$ cat config.mk
export PLATFORM = ihp-sg13g2
export DESIGN_NAME = serial_adder_ctrl_flat
export DESIGN_NICKNAME = d
export VERILOG_FILES = /design/src/rtl/serial_adder_ctrl_if.sv /design/src/rtl/serial_adder_ctrl.sv /design/src/flat_wrapper.sv
export SDC_FILE = /design/constraint.sdc
export NUM_CORES = 1
export LEC_CHECK = 0
export BUFFER_PORTS_ARGS = -buffer_cell sg13g2_buf_2
export CORE_UTILIZATION = 45
export DETAILED_ROUTE_END_ITERATION = 7
export PLACE_DENSITY_LB_ADDON = 0.08
export SLEW_MARGIN = 10
export SYNTH_ARGS = -nofsm -noshare
export SYNTH_HDL_FRONTEND = slang
export SYNTH_SLANG_ARGS = --single-unit
$ cat constraint.sdc
create_clock -name clk -period 1.6 [get_ports clk]
set_input_delay 0.16 -clock clk [delete_from_list [all_inputs] [get_ports clk]]
set_output_delay 0.16 -clock clk [all_outputs]
set_load 0.01 [all_outputs]
$ cat src/rtl/serial_adder_ctrl_if.sv
`default_nettype none
// ============================================================================
// Module      : serial_adder_ctrl_if
// Description : Handshake and operand/result bundle for the bit-serial
//               adder/subtractor.
//               master : drives start/sub/a/b/cin, observes busy/done/results
//               slave  : the adder core
//   start    request, sampled only while the core is idle
//   sub      0 = a+b+cin, 1 = a-b
//   a, b     operands (WIDTH bits)
//   cin      carry-in for add
//   busy     high while the core is shifting bits
//   done     one-cycle completion pulse
//   sum      registered WIDTH-bit result
//   cout     final carry-out (subtract: 1 = no borrow)
//   overflow signed overflow of the last operation
// Revision    : 1.0 - initial release
// ============================================================================
interface serial_adder_ctrl_if #(
   parameter int WIDTH = 8
);
   logic             start;
   logic             sub;
   logic [WIDTH-1:0] a;
   logic [WIDTH-1:0] b;
   logic             cin;
   logic             busy;
   logic             done;
   logic [WIDTH-1:0] sum;
   logic             cout;
   logic             overflow;

   modport master (
      output start, sub, a, b, cin,
      input  busy, done, sum, cout, overflow
   );

   modport slave (
      input  start, sub, a, b, cin,
      output busy, done, sum, cout, overflow
   );
endinterface
`default_nettype wire

$ cat src/rtl/serial_adder_ctrl.sv
`default_nettype none
// ============================================================================
// Module      : serial_adder_ctrl
// Description : Bit-serial adder/subtractor. A single full-adder slice is
//               stepped over WIDTH clock cycles, LSB first, with a registered
//               carry between bits. Results are published only when the last
//               bit has been processed.
// Ports       : clk  - rising-edge clock
//               rst  - asynchronous active-high reset
//               bus  - serial_adder_ctrl_if.slave (start/sub/a/b/cin in,
//                      busy/done/sum/cout/overflow out)
// Parameters  : WIDTH - operand/result width, 1..32
// Revision    : 1.0 - initial release
// ============================================================================
module serial_adder_ctrl #(
   parameter int WIDTH = 8
) (
   input  wire logic          clk,
   input  wire logic          rst,
   serial_adder_ctrl_if.slave bus
);

   localparam int               CNT_W  = $clog2(WIDTH + 1);
   localparam logic [CNT_W-1:0] C_LAST = CNT_W'(WIDTH - 1);

   typedef enum logic [1:0] {
      S_IDLE = 2'd0,
      S_RUN  = 2'd1,
      S_DONE = 2'd2
   } state_t;

   state_t           r_state;
   logic [WIDTH-1:0] r_op_a;
   logic [WIDTH-1:0] r_op_b;
   logic [WIDTH-1:0] r_shift;
   logic             r_carry;
   logic [CNT_W-1:0] r_cnt;
   logic [WIDTH-1:0] r_sum;
   logic             r_cout;
   logic             r_overflow;
   logic             r_busy;
   logic             r_done;

   logic             w_sum_bit;
   logic             w_carry_next;
   logic [WIDTH-1:0] w_shift_next;

   // Full-adder slice on the current LSBs, and the result shift register with
   // the new bit entering at the MSB (works for WIDTH = 1 as well).
   always_comb begin
      w_sum_bit               = r_op_a[0] ^ r_op_b[0] ^ r_carry;
      w_carry_next            = ((r_op_a[0] ^ r_op_b[0]) & r_carry) | (r_op_a[0] & r_op_b[0]);
      w_shift_next            = r_shift >> 1;
      w_shift_next[WIDTH-1]   = w_sum_bit;
   end

   always_ff @(posedge clk or posedge rst) begin
      if (rst) begin
         r_state    <= S_IDLE;
         r_op_a     <= '0;
         r_op_b     <= '0;
         r_shift    <= '0;
         r_carry    <= 1'b0;
         r_cnt      <= '0;
         r_sum      <= '0;
         r_cout     <= 1'b0;
         r_overflow <= 1'b0;
         r_busy     <= 1'b0;
         r_done     <= 1'b0;
      end else begin
         case (r_state)
            S_IDLE: begin
               r_done <= 1'b0;
               if (bus.start) begin
                  // Subtraction is a + ~b + 1; cin has no effect then.
                  r_op_a  <= bus.a;
                  r_op_b  <= bus.sub ? ~bus.b : bus.b;
                  r_carry <= bus.sub ? 1'b1 : bus.cin;
                  r_cnt   <= '0;
                  r_busy  <= 1'b1;
                  r_state <= S_RUN;
               end
            end

            S_RUN: begin
               r_shift <= w_shift_next;
               r_op_a  <= r_op_a >> 1;
               r_op_b  <= r_op_b >> 1;
               r_carry <= w_carry_next;
               if (r_cnt == C_LAST) begin
                  // r_carry here is the carry into the MSB.
                  r_sum      <= w_shift_next;
                  r_cout     <= w_carry_next;
                  r_overflow <= r_carry ^ w_carry_next;
                  r_busy     <= 1'b0;
                  r_done     <= 1'b1;
                  r_state    <= S_DONE;
               end else begin
                  r_cnt <= r_cnt + 1'b1;
               end
            end

            S_DONE: begin
               r_done  <= 1'b0;
               r_state <= S_IDLE;
            end

            default: begin
               r_busy  <= 1'b0;
               r_done  <= 1'b0;
               r_state <= S_IDLE;
            end
         endcase
      end
   end

   assign bus.busy     = r_busy;
   assign bus.done     = r_done;
   assign bus.sum      = r_sum;
   assign bus.cout     = r_cout;
   assign bus.overflow = r_overflow;

endmodule
`default_nettype wire
$ cat src/flat_wrapper.sv
// flat-port wrapper written by rule: the top's interface ports become plain ports
module serial_adder_ctrl_flat 
#(
   parameter int WIDTH = 8
)
  (clk, rst, bus_start, bus_sub, bus_a, bus_b, bus_cin, bus_busy, bus_done, bus_sum, bus_cout, bus_overflow);
  serial_adder_ctrl_if #(.WIDTH(WIDTH)) bus_i ();
  input  wire logic clk;
  input  wire logic rst;
  input wire logic [$bits(bus_i.start)-1:0] bus_start;
  input wire logic [$bits(bus_i.sub)-1:0] bus_sub;
  input wire logic [$bits(bus_i.a)-1:0] bus_a;
  input wire logic [$bits(bus_i.b)-1:0] bus_b;
  input wire logic [$bits(bus_i.cin)-1:0] bus_cin;
  output wire logic [$bits(bus_i.busy)-1:0] bus_busy;
  output wire logic [$bits(bus_i.done)-1:0] bus_done;
  output wire logic [$bits(bus_i.sum)-1:0] bus_sum;
  output wire logic [$bits(bus_i.cout)-1:0] bus_cout;
  output wire logic [$bits(bus_i.overflow)-1:0] bus_overflow;
  assign bus_i.start = bus_start;
  assign bus_i.sub = bus_sub;
  assign bus_i.a = bus_a;
  assign bus_i.b = bus_b;
  assign bus_i.cin = bus_cin;
  assign bus_busy = bus_i.busy;
  assign bus_done = bus_i.done;
  assign bus_sum = bus_i.sum;
  assign bus_cout = bus_i.cout;
  assign bus_overflow = bus_i.overflow;
  serial_adder_ctrl #(.WIDTH(WIDTH)) u_core (.clk(clk), .rst(rst), .bus(bus_i));
endmodule
==> flow_metrics.tcl, run 1 <==
set metrics [dict create \
    clockBufferDepth 2 \
    fmax_mhz 834 \
    antenna_cells 0 \
    coreArea_sq_mm 0.00768 \
    die_y_microns 124 \
    arrival_ns 1.31 \
    yosys_register_bits 42 \
    cts_root_buffer "buf_4" \
    place_hpwl_microns 4160 \
    cellPowerDensity_mw_per_mm2 971 \
    finalClockSkew_ns 0.00647 \
    start_util_pct 46.1 \
    slew-limit-headroom_pct 89.1 \
    die_area_sq_mm 0.0153 \
    hold_start "bus_a[7]" \
    ys_warn_count 1 \
    clk_pin_slew_ns 0.04 \
    final_layout_size_suffix_gt1_share_pct 21.2 \
    gp_congestion 0.471 \
    endpoint_kind "flip-flop" \
    r2r_end "u_core.bus.sum[6]" \
    fin_crit_ns 1.20 \
    vias_per_cell 6.06 \
    crit_path_start "u_core.r_state[0]" \
    io_pins 33 \
    cts_htree_levels 3 \
    hold_viol 0 \
    synth_ff_type "dfrbpq_1" \
    grt_setup_unrepaired "false" \
    ys_seq_area_share_pct 58.2 \
    taps 0 \
    grt_pass1_wl_microns 9030 \
    r2r_cells 4 \
    synth_nets 184 \
    dpl_cell_area_sq_mm 0.00386 \
    crit_chain "nand2b_1 -> nor3_2 -> buf_1 -> mux2_1" \
    synth_top_area_share_pct 58.2 \
    drtAntennaViolNets 0 \
    path_buf_inv 1 \
    ys_top_cells_by_area "dfrbpq_1 58%, mux2_1 16%, o21ai_1 5.1%, xor2_1 2.9%, a22oi_1 2.5%" \
    path_max_fanout 8 \
    reg2reg_slack_ns 0.40 \
    antenna_found_initial 0 \
    cts_tree "done" \
    hold_end "u_core.r_op_a[7]" \
    portBuffers 32 \
    startpoint_type "flip-flop" \
    synthCells 163 \
    postSynthAreaPerCell_sq_um 21.7 \
    path_delay_family "simple AND/OR/NAND/NOR gates" \
    gr-total-overflow 0 \
    synthToLayoutAreaGrowth_pct 13.6 \
    cts_hold_buf 0 \
    worstHoldPathType "in -> reg" \
    worstSkewPairLatency_ns 0.23 \
    cp_slowest_cell "dfrbpq_1" \
    routedWlPerCell_microns 25.9 \
    cts_sinks 42 \
    cp.required_ns 1.71 \
    yosys-top-cells-count "42 x dfrbpq_1, 32 x mux2_1, 20 x o21ai_1" \
    route.detailed.drc 0 \
    final_area_sq_mm 0.00402 \
    setup_tns_ns 0 \
    track_usage_pct 5.34 \
    wl_metal2_microns 3110 \
    outcome "finished clean" \
    critPathMaxStageDelay_ns 0.26 \
    reg2reg_from "u_core.r_state[0]" \
    grt_pass1_vias 1448 \
    cts_made_buffers 9 \
    num-nets-final 234 \
    vdd_ir_drop_max_uv 7120 \
    synth_cell_type_count 27 \
    grt_max_degree 9 \
    path_class "reg -> reg" \
    wl_metal4_microns 98 \
    fanout_violations 0 \
    drv_cap 0 \
    metal3_length_microns 2420 \
    yosys.area.top_type "dfrbpq_1" \
    via_count 1315 \
    leakagePower_uw 0.253 \
    worst_pin_slew_ns 0.274 \
    post-route-period-util_pct 74.9 \
    yosysMostFrequentCell "dfrbpq_1" \
    finalSetupViolations 0 \
    post-cts-setup-buffer-count 0 \
    dr.pass1.iters 4 \
    min_path_cells 3 \
    drv_slew 0 \
    first_iter_violations 91 \
    die_width_microns 124 \
    post_cts_resized 0 \
    synth_area_sq_mm 0.00354 \
    drt_wl_total_microns 5630 \
    fp-row-count 23 \
]
[cell families after synthesis]
| logic type | share of synthesized area (%) |
|---|---|
| XOR/XNOR | 4.10 |
| AND/OR/NAND/NOR | 6.97 |
| buffers and inverters | 3.74 |
| AO/OA/AOI/OAI | 10.0 |
| flip-flops | 58.2 |
| multiplexers | 17.0 |
[placed cells by master, fill, tap and decap left out, drive strengths merged]
cell	synthesis	routed
buf	8	56
dfrbpq	42	42
mux2	33	33
o21ai	20	20
inv	9	15
a22oi	8	8
xor2	7	7
a21oi	5	5
nand2	4	4
nor2	4	4
nand2b	3	3
nor2b	3	3
xnor2	3	3
nand3	2	2
and3	2	2
nand3b	2	2
a221oi	2	2
nor3	2	2
or3	1	1
a21o	1	1
or2	1	1
nor4	1	1
[worst min-delay path, stage by stage]
cell and delay [ns]:
buf_2 0.06, nand3_1 0.04, o21ai_1 0.04
[worst max-delay path by stage]
stage	endpoint	slack, ns	cells after the start
after global routing	u_core.bus.sum[7]	0.27	4
after global placement	u_core.bus.sum[7]	0.45	4
after detailed placement	u_core.bus.sum[6]	0.39	4
final	u_core.bus.sum[6]	0.40	4
after floorplan	u_core.bus.busy	0.50	1
after CTS	u_core.bus.sum[5]	0.38	4
[state kept, by name (all words and copies together), names as in the netlist]
| signal | flops |
|---|---|
| u_core.r_carry | 1 |
| u_core.bus.cout | 1 |
| u_core.r_state | 2 |
| u_core.bus.sum | 8 |
| u_core.bus.overflow | 1 |
| u_core.bus.busy | 1 |
| u_core.r_shift | 7 |
| u_core.bus.done | 1 |
| u_core.r_op_a | 8 |
| u_core.r_cnt | 4 |
| u_core.r_op_b | 8 |
[report_power, final]
group / switching, uW / internal, uW
combinational: 485 / 656
clock: 235 / 218
sequential: 208 / 2100
[layer usage]
metal	track usage (%)	vias to the layer above	part of all wire (%)
Metal2	14.1	589	55
Metal5	0	-	0
Metal4	0	0	1.7
Metal1	-	715	-
Metal3	8.10	11	43
[layout make-up]
type	instances	area, sq um
Clock buffer	9	131
Clock inverter	6	32.7
Fill cell	417	3660
Inverter	9	49.0
Multi-Input combinational cell	104	1350
Sequential cell	42	2060
Timing Repair Buffer	47	401
[stage by stage]
stage | total power [uW] | instances | hold slack (ns) | setup WS [ns] | util [%]
global placement | 3440 | 202 | 0.280 | 0.450 | 50.2
finish | 3900 | 217 | 0.105 | 0.401 | 52.3
CTS | 3940 | 217 | 0.0983 | 0.380 | 52.3
global route | 4130 | 217 | 0.0964 | 0.266 | 52.3
detailed placement | 3480 | 202 | 0.278 | 0.391 | 50.2
floorplan | 3170 | 163 | 0.263 | 0.500 | -
(Power assumes the default switching activity.)
==> run 2: changes to the inputs <==
- ABC_AREA: unset -> 1
- clock period: 1.6 -> 1.2 ns (I/O delays scaled with it)
==> run 2 against run 1 <==
Net effect:
- register-to-register slack got worse by 0.24 ns
- routed wire length fell by 6.5%
- global-route usage is 0.30 points lower
- sequential share of layout area shrank 0.21 points
- critical path depth up 1
- non-clock buffer count rose by 6
- combinational power rose by 23%
- clock skew fell by 0.00051 ns
- via count rose by 9.2%
- sequential cell count unchanged
- maximum frequency grew 15%
- sequential power is 30% higher
- largest power group unchanged
==> flow_metrics.tcl, run 2 <==
set metrics [dict create \
    mostFrequentLayoutCell "nand2_1" \
    track_usage_pct 5.04 \
    post-route-period-util_pct 86.6 \
    cts_sinks 42 \
    slew-limit-headroom_pct 89.8 \
    synth_top_area_share_pct 58.9 \
    cts_tree "done" \
    grt_pass1_vias 1466 \
    dpl_cell_area_sq_mm 0.00385 \
    p_total_uw 5010 \
    num-nets-final 289 \
    fp-row-count 22 \
    finalSetupViolations 0 \
    synth_area_sq_mm 0.00350 \
    drv_slew 0 \
    grt_pass1_wl_microns 8540 \
    worst_pin_slew_ns 0.255 \
    drt_wl_total_microns 5270 \
    wl_metal2_microns 2770 \
    cp.required_ns 1.31 \
    grt_max_degree 9 \
    post_cts_resized 0 \
    setup_tns_ns 0 \
    final_layout_size_suffix_gt1_share_pct 18.4 \
    worstSkewPairLatency_ns 0.23 \
    hold_viol 0 \
    routedWlPerCell_microns 19.4 \
    drtAntennaViolNets 0 \
    gp_congestion 0.478 \
    startpoint_type "flip-flop" \
    grt_setup_unrepaired "false" \
    yosys.area.top_type "dfrbpq_1" \
    synth_ff_type "dfrbpq_1" \
    path_max_fanout 8 \
    coreArea_sq_mm 0.00730 \
    fin_crit_ns 1.04 \
    yosys_register_bits 42 \
    die_y_microns 123 \
    fanout_violations 0 \
    postSynthAreaPerCell_sq_um 16.3 \
    vias_per_cell 5.28 \
    endpoint_kind "flip-flop" \
    metal3_length_microns 2430 \
    fillers 428 \
    worstHoldPathType "in -> reg" \
    synth_nets 236 \
    antenna_found_initial 0 \
    clk_pin_slew_ns 0.04 \
    synthToLayoutAreaGrowth_pct 15.4 \
    antenna_cells 0 \
    cellPowerDensity_mw_per_mm2 1240 \
    mostFrequentLayoutCells "50 x nand2_1, 42 x dfrbpq_1, 33 x buf_2" \
    fmax_mhz 962 \
    cts_made_buffers 9 \
    die_area_sq_mm 0.0152 \
    route.detailed.drc 0 \
    portBuffers 32 \
    synth_cell_type_count 19 \
    via_count 1436 \
    die_width_microns 123 \
    outcome "finished clean" \
    cts_hold_buf 0 \
    drv_cap 0 \
    ys_top_cells_by_area "dfrbpq_1 59%, nand2_1 10%, o21ai_1 8.3%, inv_1 4.0%, a21oi_1 3.6%" \
    ys_warn_count 1 \
    yosys-top-cells-count "50 x nand2_1, 42 x dfrbpq_1, 32 x o21ai_1" \
    io_pins 33 \
    finalClockSkew_ns 0.00596 \
    place_hpwl_microns 4030 \
    taps 0 \
    cts_htree_levels 3 \
    wl_metal4_microns 55 \
    leakagePower_uw 0.220 \
    ys_seq_area_share_pct 58.9 \
    synthCells 215 \
    dp_cells 255 \
    final_area_sq_mm 0.00404 \
    path_class "reg -> reg" \
    first_iter_violations 40 \
    gr-total-overflow 0 \
    layout.cells.non_filler 272 \
    start_util_pct 47.9 \
    post-cts-setup-buffer-count 0 \
    yosysMostFrequentCell "nand2_1" \
    vdd_ir_drop_max_uv 6180 \
    dr.pass1.iters 4 \
    arrival_ns 1.15 \
    clockBufferDepth 2 \
    cts_root_buffer "buf_4" \
]
[run 2: final timing paths]
kind,from,to,slack [ns],cells past startpoint
worst max-delay path,u_core.r_state[0],u_core.r_op_b[4],0.16,5
worst min-delay path,bus_a[7],u_core.r_op_a[7],0.05,3
worst max register to register,u_core.r_state[0],u_core.r_op_b[4],0.16,5
worst min register to register,u_core.bus.cout,u_core.bus.cout,0.29,2
max in group asynchronous,rst,u_core.r_op_a[7],0.66,3
min in group asynchronous,rst,u_core.bus.busy,0.24,2
[run 2: routing by layer]
| layer | vias up | global-route usage (%) | share of wire [%] |
|---|---|---|---|
| Metal5 | - | 0 | 0.057 |
| Metal4 | 2 | 0 | 1.0 |
| Metal3 | 14 | 8.64 | 46 |
| Metal2 | 589 | 11.9 | 53 |
| Metal1 | 831 | - | - |
[run 2: critical path: stages (launching register included)]
cell and delay, ns:
dfrbpq_1 0.21, o21ai_1 0.24, inv_1 0.15, buf_1 0.18
o21ai_1 0.07, o21ai_1 0.07
[run 2: area by class of cell]
type	instances	area (sq um)	share of cell area (%)
flip-flops and latches	42	2060	51.0
clock buffers	9	131	3.24
multi-input cells	134	1180	29.1
repair buffers	53	483	12.0
clock inverters	6	32.7	0.809
inverters	28	156	3.87
[run 2: cells by family after synthesis]
| family | after synthesis | share of synthesized area (%) |
|---|---|---|
| and+or+nand+nor | 71 | 15.4 |
| buffers and inverters | 39 | 7.53 |
| xor gates and xnor gates | 10 | 4.15 |
| AOI/OAI and AO/OA | 53 | 14.1 |
| DFF | 42 | 58.9 |
[run 2: power breakdown]
group / total, uW / switching (uW) / internal, uW
Sequential: 3010 / 205 / 2810
Combinational: 1400 / 806 / 594
Clock: 603 / 313 / 290
[run 2: per-stage QoR]
| step | hold slack (ns) | setup slack, ns | util [%] |
|---|---|---|---|
| after CTS | 0.0424 | 0.138 | 54.9 |
| final | 0.0532 | 0.161 | 55.2 |
| after detailed placement | 0.278 | 0.157 | 52.7 |
| after global placement | 0.278 | 0.161 | 52.7 |
| after floorplan | 0.219 | 0.140 | - |
| after global routing | 0.0267 | 0.0300 | 55.2 |
==> run 3: changes to the inputs <==
- CELL_PAD_IN_SITES_DETAIL_PLACEMENT: unset -> 0
- CELL_PAD_IN_SITES_GLOBAL_PLACEMENT: unset -> 1
- CORE_UTILIZATION: 45 -> 44
- GPL_TIMING_DRIVEN: unset -> 0
==> run 3 against run 2 <==
Net effect:
- register-to-register slack got worse by 0.04 ns
- maximum frequency fell by 3.7%
- final area rose by 1.3%
- global-route usage rose by 0.74 points
- first-iteration DRC count rose by 25%
- setup slack got worse by 0.039 ns
- die area rose by 1.6%
- clock skew fell by 0.0034 ns
- via count rose by 4.1%
- total power rose by 2.4%
- hold slack got worse by 0.0037 ns
- cell count rose by 2.6%
==> flow_metrics.tcl, run 3 (synthesis results as in run 2) <==
set metrics [dict create \
    outcome "finished clean" \
    cts_root_buffer "buf_4" \
    drt_wl_total_microns 5970 \
    layout_setup_ws_ns 0.121 \
    mostFrequentLayoutCells "49 x nand2_1, 42 x dfrbpq_1, 37 x buf_2" \
    finalClockSkew_ns 0.00260 \
    final_layout_size_suffix_gt1_share_pct 19.4 \
    track_usage_pct 5.78 \
    vias_per_cell 5.36 \
    gp_congestion 0.487 \
    grt_pass1_vias 1641 \
    intPower_uw 3740 \
    io_pins 33 \
    coreArea_sq_mm 0.00772 \
    cts_hold_buf 0 \
    portBuffers 31 \
    leakagePower_uw 0.245 \
    vdd_ir_drop_max_uv 15600 \
    die_width_microns 124 \
    metal3_length_microns 2760 \
    worst_pin_slew_ns 0.242 \
    grt_setup_unrepaired "false" \
    die_y_microns 124 \
    drv_cap 0 \
    path_max_fanout 8 \
    die_area_sq_mm 0.0154 \
    first_iter_violations 50 \
    grt_pass1_wl_microns 9750 \
    cellPowerDensity_mw_per_mm2 1260 \
    slew-limit-headroom_pct 90.4 \
    mostFrequentLayoutCell "nand2_1" \
    switching_share_pct 27.2 \
    fp-row-count 23 \
    postLayoutCoreUtil_pct 52.9 \
    wl_metal2_microns 3170 \
    finalSetupViolations 0 \
    place_hpwl_microns 4620 \
    switching_power_uw 1400 \
    taps 0 \
    num-nets-final 296 \
    hold_viol 0 \
    route.detailed.drc 0 \
    p_total_uw 5130 \
    cts_sinks 42 \
    fanout_violations 0 \
    cts_made_buffers 9 \
    dp_slack_ns -0.0676 \
    comb_power_share_pct 29.3 \
    start_util_pct 45.3 \
    arrival_ns 1.18 \
    gr-total-overflow 0 \
    fmax_mhz 927 \
    worstHoldPathType "in -> reg" \
    post-route-period-util_pct 89.9 \
    clk_pin_slew_ns 0.04 \
    clockBufferDepth 2 \
    cp.required_ns 1.30 \
    antenna_found_initial 0 \
    path_class "reg -> reg" \
    cts_tree "done" \
    antenna_cells 0 \
    fillers 452 \
    hold_slack_ns 0.0495 \
    dr.pass1.iters 4 \
    wl_metal4_microns 33 \
    drtAntennaViolNets 0 \
    startpoint_type "flip-flop" \
    p_clk_share_pct 11.8 \
    worstSkewPairLatency_ns 0.23 \
    via_count 1495 \
    cts_htree_levels 3 \
    pwr-share-seq_pct 58.8 \
    synthToLayoutAreaGrowth_pct 16.9 \
    endpoint_kind "flip-flop" \
    dpl_cell_area_sq_mm 0.00390 \
    drv_slew 0 \
    grt_max_degree 9 \
    routedWlPerCell_microns 21.4 \
    final_area_sq_mm 0.00409 \
    fin_crit_ns 1.08 \
]
==> run 3: power groups by stage <==
stage               clock network [uW]  registers (uW)  logic, uW
detailed placement                   0            3050       1510
floorplan                            0            3030        997
CTS                                630            3030       1520
global route                       678            3070       1760
finish                             607            3020       1510
global placement                     0            3040       1420
==> run 3: repair_timing <==
item	4_1_cts	5_1_grt
setup buffers	1	0
pin swaps	1	0
resized for setup	2	4
endpoints found under the setup margin	6	10
==> run 3: through the flow <==
| stage | instances | TNS, ns |
|---|---|---|
| 3_3_place_gp | 246 | -8.89 |
| 5_1_grt | 279 | 0 |
| 2_1_floorplan | 215 | 0 |
| 6_report | 279 | 0 |
| 3_5_place_dp | 263 | -0.320 |
| 4_1_cts | 279 | 0 |
==> run 3: final cells by class <==
cell class	instances	area, sq um	share of cell area (%)
Sequential cell	42	2060	50.4
Multi-Input combinational cell	134	1180	29.0
Timing Repair Buffer	49	419	10.3
Inverter	28	156	3.82
Clock buffer	9	131	3.20
Buffer	11	107	2.62
Clock inverter	6	32.7	0.799
==> run 3: worst max-delay path: stages, from the launching register on <==
cell	delay, ns
dfrbpq_1	0.21
nand2_2	0.08
nor2b_2	0.08
nand3_1	0.09
buf_4	0.09
buf_2	0.12
buf_8	0.09
buf_2	0.11
o21ai_1	0.09
==> run 3: path summary, 6_finish.rpt <==
kind / slack (ns) / startpoint / endpoint / depth (start not counted)
min in group asynchronous: 0.38 / rst / u_core.r_cnt[2] / 4
worst min-delay path: 0.05 / bus_a[7] / u_core.r_op_a[7] / 3
worst min register to register: 0.29 / u_core.bus.cout / u_core.bus.cout / 2
worst max register to register: 0.12 / u_core.r_cnt[1] / u_core.bus.sum[6] / 8
worst max-delay path: 0.12 / u_core.r_cnt[1] / u_core.bus.sum[6] / 8
max in group asynchronous: 0.47 / rst / u_core.bus.sum[4] / 5
==> run 3: per-layer routing <==
metal	track usage [%]	vias up	share of wire, %
Metal1	-	845	-
Metal5	0	-	0
Metal4	0	0	0.55
Metal3	9.38	12	46
Metal2	14.4	638	53
